`src/rtl/sync_fifo.sv`:
```
// Single-clock FIFO with registered full/empty/almost_full flags and a selectable
// standard or first-word-fall-through read port. Define SYNC_FIFO_DATA_COUNT_EN to add data_count.
module sync_fifo #(
  parameter int    WIDTH     = 8,
  parameter int    DEPTH     = 8,
  parameter string FIFO_TYPE = "std"
) (
  input  logic             clk,
  input  logic             rst,
  input  logic             wr_en,
  input  logic             rd_en,
  input  logic [WIDTH-1:0] data,
  output logic [WIDTH-1:0] dout,
  output logic             full,
  output logic             empty,
  output logic             almost_full
`ifdef SYNC_FIFO_DATA_COUNT_EN
  ,
  output logic [$clog2(DEPTH):0] data_count
`endif
);

  localparam int AW = $clog2(DEPTH);
  localparam logic [AW:0] DEPTH_P  = (AW+1)'(DEPTH);
  localparam logic [AW:0] DEPTH_M1 = (AW+1)'(DEPTH - 1);
  localparam bit IS_FWFT = (FIFO_TYPE == "fwft");

  logic [WIDTH-1:0] mem [DEPTH];
  logic [AW:0]      wr_ptr, rd_ptr;
  logic [AW:0]      wr_ptr_nxt, rd_ptr_nxt, occ_nxt;
  logic             wr_eff, rd_eff;
  logic [AW-1:0]    rd_addr;

  assign wr_eff     = wr_en & ~full;
  assign rd_eff     = rd_en & ~empty;
  assign wr_ptr_nxt = wr_ptr + (AW+1)'(wr_eff);
  assign rd_ptr_nxt = rd_ptr + (AW+1)'(rd_eff);
  // Pointer MSB is a wrap flag, so the modular difference is the occupancy.
  assign occ_nxt    = wr_ptr_nxt - rd_ptr_nxt;
  assign rd_addr    = rd_ptr[AW-1:0];

  always_ff @(posedge clk or posedge rst) begin
    if (rst) begin
      wr_ptr      <= '0;
      rd_ptr      <= '0;
      full        <= 1'b0;
      empty       <= 1'b1;
      almost_full <= 1'b0;
    end else begin
      wr_ptr      <= wr_ptr_nxt;
      rd_ptr      <= rd_ptr_nxt;
      full        <= (occ_nxt == DEPTH_P);
      empty       <= (occ_nxt == '0);
      almost_full <= (occ_nxt >= DEPTH_M1);
    end
  end

  // Storage is deliberately not reset.
  always_ff @(posedge clk) begin
    if (wr_eff) mem[wr_ptr[AW-1:0]] <= data;
  end

  generate
    if (IS_FWFT) begin : g_fwft
      // Forced to zero while empty so the output is defined out of reset.
      assign dout = empty ? '0 : mem[rd_addr];
    end else begin : g_std
      logic [WIDTH-1:0] dout_q;
      always_ff @(posedge clk or posedge rst) begin
        if (rst)         dout_q <= '0;
        else if (rd_eff) dout_q <= mem[rd_addr];
      end
      assign dout = dout_q;
    end
  endgenerate

`ifdef SYNC_FIFO_DATA_COUNT_EN
  always_ff @(posedge clk or posedge rst) begin
    if (rst) data_count <= '0;
    else     data_count <= occ_nxt;
  end
`endif

endmodule

```
`config.mk`:
```
export PLATFORM = asap7
export DESIGN_NAME = sync_fifo
export DESIGN_NICKNAME = d
export VERILOG_FILES = /design/src/rtl/sync_fifo.sv
export SDC_FILE = /design/constraint.sdc
export NUM_CORES = 1
export LEC_CHECK = 0
export BUFFER_PORTS_ARGS = -buffer_cell BUFx4_ASAP7_75t_R
export CAP_MARGIN = 30
export CORE_ASPECT_RATIO = 1.25
export CORE_MARGIN = 2.5
export CORE_UTILIZATION = 30
export CORNER = TC
export CTS_BUF_LIST = BUFx8_ASAP7_75t_R
export DETAILED_ROUTE_END_ITERATION = 12
export RECOVER_POWER = 100
export SYNTH_ARGS = -nofsm -noshare
export SYNTH_HDL_FRONTEND = slang
export SYNTH_SLANG_ARGS = --single-unit
```
`constraint.sdc`:
```
# times in ps, capacitances in fF
create_clock -name clk -period 368 [get_ports clk]
set_input_delay 18.4 -clock clk [delete_from_list [all_inputs] [get_ports clk]]
set_output_delay 18.4 -clock clk [all_outputs]
set_load 1 [all_outputs]
```
* Word-level counts from Yosys, hierarchy flattened
Memories as Yosys holds them, arrays and structs flattened. A register that Yosys moved wholly into a read port is not among the register bits. Cells that the tools add are included.
Word-level totals: output and inout bits 11, logic and storage cells 18, register bits 11, input bits 12, memory bits (writable) 64, memories kept 1
Memories:
- mem | depth 8, bits a word 8, read ports 1, clocked after Yosys merged registers in 1, write ports 1, RTL line 28 | logic [WIDTH-1:0] mem [DEPTH];
Operators by class: eq/ne operators 1, multiplexer cells 2, bitwise gates (word level) 4, order comparisons 1, add/sub/neg operators 3, reduce and logical (&&, ||, !) cells 1
Operator list (number):
- $add 4x1->4 | 2
- $eq 4x4->1 const B | 1
- $ge 4x3->1 const B | 1
- $logic_not 4->1 | 1
- $sub 4x4->4 | 1
- $and 1x1->1 | 2
- $mux 1 | 2
- $not 1->1 | 2

* Depth between registers and ports, before layout
Gate-level depths: netlist (run 1).
depth after elaboration 5, depth in mapped cells 10, gate-level depth less buffers 8

* Worst setup path after synthesis (run 1)
No wires, ideal clock.
kind reg-to-reg, from register wr_ptr[2], to register almost_full, setup slack 23.7 ps, buffers on the path 1, stages on the path, launching flop included 9, data arrival time 325.9 ps, library setup time 18.5 ps, path through DFFASRHQNx1 > OR2x6 > OR3x1 > BUFx2 > AND2x2 > FAx1 > INVx1 > AND5x1 > OR4x2
Between the ends: word-level cells in the longest chain between the ends 3
RTL lines:
- from (decl) | RTL line 29 | logic [AW:0] wr_ptr, rd_ptr;
- from (signal assigned) | RTL line 50 | wr_ptr <= wr_ptr_nxt;
- $add 4x1->4 | RTL line 36 | assign wr_ptr_nxt = wr_ptr + (AW+1)'(wr_eff);
- net wr_ptr_nxt[2] | RTL line 30 | logic [AW:0] wr_ptr_nxt, rd_ptr_nxt, occ_nxt;
- $sub 4x4->4 | RTL line 39 | assign occ_nxt = wr_ptr_nxt - rd_ptr_nxt;
- $ge 4x3->1 | RTL line 54 | almost_full <= (occ_nxt >= DEPTH_M1);
- to (signal assigned) | RTL line 54
- to (decl) | RTL line 16 | output logic almost_full
The timed path passes the listed nets, and every way through them passes these cells.

* Final worst setup path (run 1)
from register rd_ptr[1], to register almost_full
Between the ends: word-level cells in the longest chain between the ends 3
RTL lines:
- from (decl) | RTL line 29
- from (signal assigned) | RTL line 51 | rd_ptr <= rd_ptr_nxt;
- $add 4x1->4 | RTL line 37 | assign rd_ptr_nxt = rd_ptr + (AW+1)'(rd_eff);
- $sub 4x4->4 | RTL line 39
- $ge 4x3->1 | RTL line 54
Every way passes these cells.

==> results.tsv, run 1 <==
stage	metric	value	unit
detailed_routing	dr.pass1.iters	3	
detailed_routing	m4_length	63	um
layout	synthToLayoutAreaGrowth	13.3	%
worst_setup_path	critPathLaunch	rd_ptr[1]	
yosys	ys_seq_elements	83	
power	p_leak	49.6	nW
die	core-area	194	sq um
worst_setup_path	cp_slowest_cell	DFFASRHQNx1	
outcome	outcome	completed	
worst_setup_path	path_class	flop to flop	
die	die_h	20.8	um
yosys	yosys.area_share.simple	23.6	%
detailed_routing	wl_per_cell	1.83	um
grt	grt_pass1_wl	1870	um
timing	hold_viol	0	
power	power_frac_seq	37.8	%
worst_setup_path	cp_cell_sequence	BUFx2, OAI21x1, NAND2x1, MAJx2, FAx1, INVx1, AND5x1, OR4x2	
detailed_routing	ant_nets	0	
yosys	synthCells	463	
timing	worstMarginPinSlew	203	ps
grt	grt_start_max_net_pins	49	
timing	drv_slew	0	
die	pin_count	23	
yosys	synth_comb_area_leader	simple AND/OR/NAND/NOR gates	
worst_setup_path	cp_data_arrival_time	386	ps
cts	clockBufferDepth	2	
detailed_routing	route.m3.wl	576	um
yosys	syn_area	60.0	sq um
power	power.internal	1.03	mW
placement	place.gp.congestion	0.539	
layout	layout-drive-gt1-share	29.0	%
cts	clock-root-buffer	BUFx8	
placement	pre_cts_slack	30.0	ps
timing	rsz0062_at_grt	no	
grt	grtUsageTotal	3.92	%
yosys	yosys.area.top_type_share	31.1	%
layout	finalCoreUtilization	35.1	%
worst_hold_path	hp-class	input port to flop	
yosys	synth_compound_area_share	23.1	%
timing	clock.fmax	2890	MHz
layout	n_antenna_cell	0	
yosys	synth-main-ff-cell	DFFHQNx1	
worst_setup_path	worstSetupEndpoint	almost_full	
timing	fin_ws	21.6	ps
timing	fin_skew	3.31	ps
power	total_switching_power	546	uW
worst_setup_path	end_kind	flop	
worst_setup_path	start_kind	flop	
worst_setup_path	cp_max_fo	18	
detailed_routing	routed_wl	1140	um
worst_setup_path	r2r_cells	8	
power	p_clk_share	13.2	%
yosys	synthXorXnorAreaFrac	0.803	%
placement	io_buffers	22	
die	die_w	17.6	um
cts	cts_buffers	9	
timing	hold_ws	16.0	ps
timing	finalSetupViolations	0	
timing	final.setup.tns	0	ps
detailed_routing	avgViaCountPerCell	6.40	
detailed_routing	drc_errors	0	
placement	dp_hpwl	824	um
cts	ctsHtreeMaxLevel	3	
worst_setup_path	critical_path.max_stage_delay	70	ps
power	max-vdd-ir-drop	4000	uV
yosys	yosysSeqAreaShare	43.1	%
yosys	syn_avg_cell_area	0.129	sq um
timing	relSlewSlack	36.6	%
detailed_routing	wirelength_m2	474	um
timing	fin_crit	346	ps
power	pwr-share-comb	48.9	%
yosys	ys_types	36	
detailed_routing	num_vias	3994	
yosys	synth-async-reset-ratio	22.9	%
yosys	synthAdderAreaFrac	0.559	%
die	rows	57	
grt	overflow	0	
power	swShare	34.7	%
die	fp.dieArea	367	sq um
die	initial_utilization	31.0	%
power	power_density	23100	mW/mm^2
timing	fin_crit_sh	94.1	%
grt	first_global_vias	3683	
worst_setup_path	worstPathRequired	408	ps
cts	cts_tree	done	
yosys	synthTopCellsByArea	DFFHQNx1 31%, DFFASRHQNx1 12%, AO21x1 8.8%	
worst_setup_path	reg2reg_slack	22	ps
yosys	synth_warnings	1	
layout	final_nets	518	
cts	cts_resized	0	
worst_setup_path	r2r_start	rd_ptr[1]	
cts	clk_pin_slew	18	ps
cts	cts.sinks	83	
yosys	synth_top_area_cell	DFFHQNx1	
detailed_routing	drtIter0Drc	118	
cts	post-cts-setup-buffers	0	
worst_setup_path	timing.rr.end	almost_full	
job	cap_violations	0	
cts	postCtsHoldBufs	9	
cts	clkLatencyLatePin	55	ps
power by group through the flow:
stage / registers, mW / logic (mW) / clock network [mW]
floorplan: 0.595 / 0.687 / 0
global placement: 0.605 / 0.763 / 0
detailed placement: 0.605 / 0.770 / 0
CTS: 0.596 / 0.774 / 0.211
global route: 0.603 / 0.811 / 0.219
finish: 0.594 / 0.769 / 0.208
metal layers:
metal	GRT usage (%)	up-vias	share of wire, %
M6	0	0	0
M7	0	-	0
M5	1.48	0	2.6
M1	-	1604	-
M2	8.69	2221	41
M3	8.05	150	50
M4	0.705	19	5.5
cell usage in the layout, fill, tap and decap left out, drive strengths merged:
master,instances
AO211,3
AND2,15
OA21,20
OAI21,1
XNOR2,3
BUF,57
OR2,2
AOI22,1
OA31,2
OA211,36
TIEHI,19
AO221,1
DFFHQN,64
MAJ,1
AND3,11
NOR2,42
AO31,3
FA,1
CKINVDC,1
AND5,1
NAND2,52
AO21,60
INV,60
AOI21,1
OR4,5
OR5,1
OR3,20
AND4,8
DFFASRHQN,19
flip-flops by register name, indices dropped and copies added, names as in the netlist:
name	count
wr_ptr	4
full	1
empty	1
dout	8
mem	64
rd_ptr	4
almost_full	1
per-stage QoR:
step	cell area, sq um	power, mW	cells
final	67.9	1.57	624
after global routing	67.9	1.63	624
after CTS	68.1	1.58	624
after detailed placement	64.8	1.37	599
after global placement	64.8	1.37	599
after floorplan	60.7	1.28	481
cells by family (layout without fill, tap and decap cells):
family | after synthesis | after routing
buffers and inverters | 89 | 118
and+or+nand+nor | 157 | 157
AOI/OAI and AO/OA | 128 | 128
adders and majority gates | 2 | 2
other | 1 | 19
xor gates and xnor gates | 3 | 3
DFF | 83 | 83
area by class of cell:
class,count,area [sq um]
Tap cell,114,3.32
Multi-Input combinational cell,290,28.8
Inverter,56,2.45
Tie cell,19,0.831
Sequential cell,83,25.9
Clock buffer,11,1.92
Timing Repair Buffer,46,4.11
Clock inverter,5,0.642
Fill cell,946,126
worst max-delay path, delay by kind of cell (launching register included):
family,cells,cell delay (ps)
AOI/OAI and AO/OA,1,28
adders and majority gates,2,84
buffers and inverters,2,70
DFF,1,70
and+or+nand+nor,3,78
worst min path at each step:
stage / endpoint / cells after the start / start
after floorplan: mem[4][3] / 1 / data[3]
after CTS: dout[5] / 4 / rst
after global routing: mem[4][5] / 3 / data[5]
final: mem[1][5] / 3 / data[5]
after detailed placement: dout[5] / 3 / rst
after global placement: dout[7] / 3 / rst
Yosys cell counts (2+ instances only):
library cell / number
AND4x1: 5
OR4x1: 3
OR3x1: 20
OR4x2: 2
AO21x1: 60
AND2x2: 15
AND4x2: 3
OA31x2: 2
NAND2x1: 52
OA211x2: 36
INVx1: 56
BUFx2: 24
AO211x2: 3
DFFHQNx1: 64
XNOR2x2: 3
OA21x2: 20
AND3x1: 11
BUFx3: 3
NOR2x1: 42
DFFASRHQNx1: 19
AO31x2: 3
BUFx6f: 3
No activity file was read; power rests on OpenSTA's default activity.
==> run 2: changes to the inputs <==
CAP_MARGIN = 40   (was 30)
PLACE_DENSITY = 0.56   (was unset)
==> run 2 against run 1 <==
Compared with the run above:
- critical path depth unchanged
- non-clock buffer count decreased by 3
- hold slack got worse by 15 ps
- clock skew decreased by 0.46 ps
- final area decreased by 1.1%
- sequential power about the same
- final cell count decreased by 0.48%
- fmax increased by 1.1%
- count of clock-buffer cells in the layout decreased by 1
- power decreased by 1.5%
- sequential share of layout area increased by 0.41 points
==> results.tsv, run 2 (synthesis gave the netlist of run 1 again) <==
stage	metric	value	unit
timing	hold_viol	0	
layout	layout-drive-gt1-share	27.8	%
cts	cts_tree	done	
grt	overflow	0	
layout	fillers	910	
layout	fin_cells	621	
die	core-area	194	sq um
timing	fin_crit	343	ps
timing	fin_crit_sh	93.1	%
die	die_w	17.6	um
detailed_routing	ant_nets	0	
detailed_routing	drtIter0Drc	138	
cts	cts_buffers	9	
grt	grt_start_max_net_pins	44	
detailed_routing	drc_errors	0	
worst_setup_path	path_class	flop to flop	
detailed_routing	dr.pass1.iters	3	
grt	grtUsageTotal	3.96	%
cts	cts_resized	0	
cts	ctsHtreeMaxLevel	3	
layout	final_nets	515	
power	p_total	1.55	mW
worst_setup_path	cp_data_arrival_time	379	ps
timing	drv_slew	0	
cts	clkLatencyLatePin	54	ps
layout	largest_register_ffs	64	
timing	final.setup.tns	0	ps
detailed_routing	num_vias	3895	
die	initial_utilization	31.0	%
timing	clock.fmax	2920	MHz
detailed_routing	routed_wl	1170	um
grt	grt_pass1_wl	1860	um
placement	io_buffers	22	
detailed_routing	wl_per_cell	1.89	um
worst_setup_path	worstPathRequired	405	ps
cts	cts.sinks	83	
placement	place.gp.congestion	0.543	
outcome	outcome	completed	
power	power_density	23000	mW/mm^2
timing	fin_skew	2.86	ps
job	cap_violations	0	
timing	rsz0062_at_grt	no	
power	max-vdd-ir-drop	4030	uV
cts	clock-root-buffer	BUFx8	
timing	finalSetupViolations	0	
worst_setup_path	end_kind	flop	
timing	relSlewSlack	47.3	%
timing	worstMarginPinSlew	169	ps
placement	dp_hpwl	833	um
detailed_routing	avgViaCountPerCell	6.27	
worst_setup_path	start_kind	flop	
placement	place_inst	600	
worst_setup_path	cp_max_fo	12	
layout	n_antenna_cell	0	
worst_hold_path	hp-class	input port to flop	
layout	final_common_cell	DFFHQNx1	
layout	synthToLayoutAreaGrowth	12.0	%
die	pin_count	23	
die	die_h	20.8	um
layout	final_cell_mix	64 x DFFHQNx1, 60 x INVx1, 60 x AO21x1, 52 x NAND2x1, 42 x NOR2x1	
cts	clockBufferDepth	2	
layout	design_area	67.2	sq um
die	fp.dieArea	367	sq um
die	rows	57	
power	p_leak	48.9	nW
placement	placed_area	64.9	sq um
cts	clk_pin_slew	16	ps
grt	first_global_vias	3636	
## run 2: path summary, 6_finish.rpt
kind                       cells after the start  slack (ps)      start          end
max                                            8          25       full  almost_full
min                                            2         0.8    data[0]    mem[1][0]
max reg2reg                                    8          25       full  almost_full
min reg2reg                                    2          65  mem[7][4]    mem[7][4]
max in group asynchronous                      4         297        rst        empty
min in group asynchronous                      4          20        rst      dout[4]
## run 2: final cells by class
type / count / area (sq um) / area share (%)
multi-input combinational: 290 / 28.8 / 42.8
clock inverter: 6 / 0.306 / 0.456
clock buffer: 10 / 1.75 / 2.60
tie: 19 / 0.831 / 1.24
tap: 114 / 3.32 / 4.95
timing repair buffer: 43 / 3.89 / 5.80
inverter: 56 / 2.45 / 3.65
sequential: 83 / 25.9 / 38.5
## run 2: per-layer routing
metal / track usage [%] / routed length, um / vias up
M1: - / - / 1598
M2: 8.46 / 483 / 2147
M3: 8.18 / 590 / 117
M4: 0.922 / 53 / 33
M5: 1.62 / 45 / 0
M6: 0 / 0 / 0
M7: 0 / 0 / -
## run 2: critical path, stage by stage (launching register included)
cell and delay [ps]:
DFFASRHQNx1 68, AND2x2 43, XNOR2x2 41, NAND2x1 11, MAJx2 30, FAx1 58
INVx1 15, AND5x1 37, OR4x2 19
## run 2: stage by stage
stage / worst slack (ps) / utilization, % / hold slack, ps
CTS: 26.6 / 34.7 / 0.0382
global route: 13.6 / 34.7 / 0.0264
detailed placement: 31.2 / 33.5 / 55.9
finish: 25.4 / 34.7 / 0.811
global placement: 35.4 / 33.5 / 55.9
floorplan: 23.7 / - / 26.6
## run 2: what timing repair did
item | 4_1_cts | 5_1_grt
setup endpoints to repair | 0 | 0
setup buffers | 0 | 0
hold buffers | 2 | 3
hold endpoints to repair | 23 | 11
## run 2: power breakdown
group	internal (mW)	leakage, nW	switching, mW	total, mW
registers	0.504	18.0	0.0919	0.595
logic	0.412	28.3	0.355	0.767
clock network	0.0958	2.62	0.0900	0.186
total	1.01	48.9	0.536	1.55
==> run 3: changes to the inputs <==
SKIP_CTS_REPAIR_TIMING = 1   (was unset)
clock period = 385 ps   (was 368 ps; I/O delays follow)
==> run 3 against run 2 <==
Compared with the run above:
- die area did not move
- clock skew hardly changed
- first-iteration DRC count shrank 17%
- global-route usage is 0.17 points lower
- via count up 0.36%
- flip-flop and latch count did not move
- utilization hardly changed
==> results.tsv, run 3 (synthesis gave the netlist of run 1 again) <==
stage	metric	value	unit
die	rows	57	
cts	clkLatencyLatePin	54	ps
die	fp.dieArea	367	sq um
layout	largest_register_ffs	64	
worst_setup_path	worstPathRequired	422	ps
layout	final_cell_mix	64 x DFFHQNx1, 60 x AO21x1, 58 x INVx1, 52 x NAND2x1, 42 x NOR2x1	
worst_setup_path	end_kind	flop	
job	cap_violations	0	
worst_setup_path	r2r_cells	8	
detailed_routing	avgViaCountPerCell	6.35	
cts	ctsHtreeMaxLevel	3	
worst_hold_path	hp-start	data[0]	
grt	overflow	0	
layout	synthToLayoutAreaGrowth	12.2	%
worst_setup_path	cp_data_arrival_time	387	ps
timing	hold_ws	0.263	ps
detailed_routing	dr.pass1.iters	4	
die	pin_count	23	
detailed_routing	num_vias	3909	
timing	final.setup.tns	0	ps
detailed_routing	routed_wl	1130	um
timing	clock.fmax	2850	MHz
worst_setup_path	cp_max_fo	14	
layout	fillers	895	
cts	cts_tree	done	
die	die_w	17.6	um
power	power_density	22200	mW/mm^2
timing	fin_crit_sh	91.0	%
worst_hold_path	holdPathStages	2	
placement	place.gp.congestion	0.552	
cts	cts_buffers	9	
layout	final_nets	510	
worst_setup_path	r2r_start	empty	
grt	grtUsageTotal	3.79	%
timing	rsz0062_at_grt	no	
worst_setup_path	path_delay_family	simple AND/OR/NAND/NOR gates	
cts	clk_pin_slew	17	ps
die	core-area	194	sq um
cts	cts.sinks	83	
grt	first_global_vias	3548	
timing	worstMarginPinSlew	163	ps
timing	finalSetupViolations	0	
worst_hold_path	holdPathEnd	mem[0][0]	
timing	relSlewSlack	49.1	%
worst_setup_path	reg2reg_slack	34	ps
layout	layout-drive-gt1-share	27.5	%
grt	grt_start_max_net_pins	49	
worst_hold_path	hp-class	input port to flop	
worst_setup_path	cp_slowest_cell	DFFASRHQNx1	
layout	final_common_cell	DFFHQNx1	
power	p_leak	49.3	nW
placement	io_buffers	22	
detailed_routing	ant_nets	0	
worst_setup_path	timing.rr.end	almost_full	
timing	fin_crit	351	ps
timing	hold_viol	0	
detailed_routing	m4_length	59	um
detailed_routing	wirelength_m2	464	um
worst_setup_path	critical_path.max_stage_delay	66	ps
layout	n_antenna_cell	0	
timing	fin_skew	2.89	ps
cts	clockBufferDepth	2	
placement	dp_hpwl	803	um
detailed_routing	wl_per_cell	1.84	um
die	initial_utilization	31.0	%
detailed_routing	route.m3.wl	570	um
grt	grt_pass1_wl	1800	um
detailed_routing	drc_errors	0	
worst_setup_path	path_buf_inv	1	
cts	clock-root-buffer	BUFx8	
worst_setup_path	cp_cell_sequence	AND2x2, XNOR2x2, NAND2x1, MAJx2, FAx1, INVx1, AND5x1, OR4x2	
die	die_h	20.8	um
timing	drv_slew	0	
power	max-vdd-ir-drop	4700	uV
worst_setup_path	start_kind	flop	
outcome	outcome	completed	
detailed_routing	drtIter0Drc	114	
worst_setup_path	path_class	flop to flop	
-- run 3: cell types whose count changed in the layout (fill, tap and decap cells not counted) --
cell and delta:
BUFx2 -4, BUFx24 +1, BUFx3 -2, INVx1 -2
INVx4 +1, INVx5 +1
-- run 3: layout make-up --
class	count	area [sq um]	area share (%)
Tie cell	19	0.831	1.24
Multi-Input combinational cell	290	28.8	42.8
Sequential cell	83	25.9	38.5
Inverter	56	2.45	3.64
Timing Repair Buffer	38	3.86	5.75
Tap cell	114	3.32	4.94
Clock inverter	6	0.408	0.607
Clock buffer	10	1.75	2.60
-- run 3: worst max-delay path by stage --
stage	from	to	slack, ps	cells after the start
after floorplan	wr_ptr[2]	almost_full	41	8
after CTS	empty	almost_full	36	8
final	empty	almost_full	34	8
after global routing	empty	almost_full	19	8
after global placement	empty	almost_full	42	8
after detailed placement	empty	almost_full	40	8
-- run 3: worst register-to-register path, stage delays in order (launching register included) --
cell         delay (ps)
DFFASRHQNx1          66
AND2x2               48
XNOR2x2              52
NAND2x1              18
MAJx2                27
FAx1                 51
INVx1                16
AND5x1               37
OR4x2                19
-- run 3: metal layers --
| metal | up-vias | GRT usage (%) | part of all wire [%] |
|---|---|---|---|
| M2 | 2148 | 8.36 | 41 |
| M3 | 137 | 7.75 | 50 |
| M4 | 35 | 0.802 | 5.2 |
| M1 | 1589 | - | - |
| M7 | - | 0 | 0 |
| M6 | 0 | 0 | 0 |
| M5 | 0 | 1.47 | 3.3 |
-- run 3: power by group --
group	switching, mW	total (mW)	internal [mW]	leakage (nW)
combinational	0.334	0.734	0.400	28.5
sequential	0.0897	0.571	0.481	18.0
clock	0.0913	0.185	0.0935	2.80
-- run 3: per-stage QoR --
stage | instances | utilization, % | cell area [sq um] | power (mW) | setup slack [ps]
5_1_grt | 616 | 34.7 | 67.2 | 1.55 | 19.1
6_report | 616 | 34.7 | 67.2 | 1.49 | 34.5
4_1_cts | 612 | 34.6 | 67.1 | 1.50 | 36.3
3_5_place_dp | 596 | 33.5 | 64.9 | 1.32 | 39.6
3_3_place_gp | 595 | 33.3 | 64.5 | 1.30 | 41.8
2_1_floorplan | 481 | - | 60.7 | 1.22 | 40.7
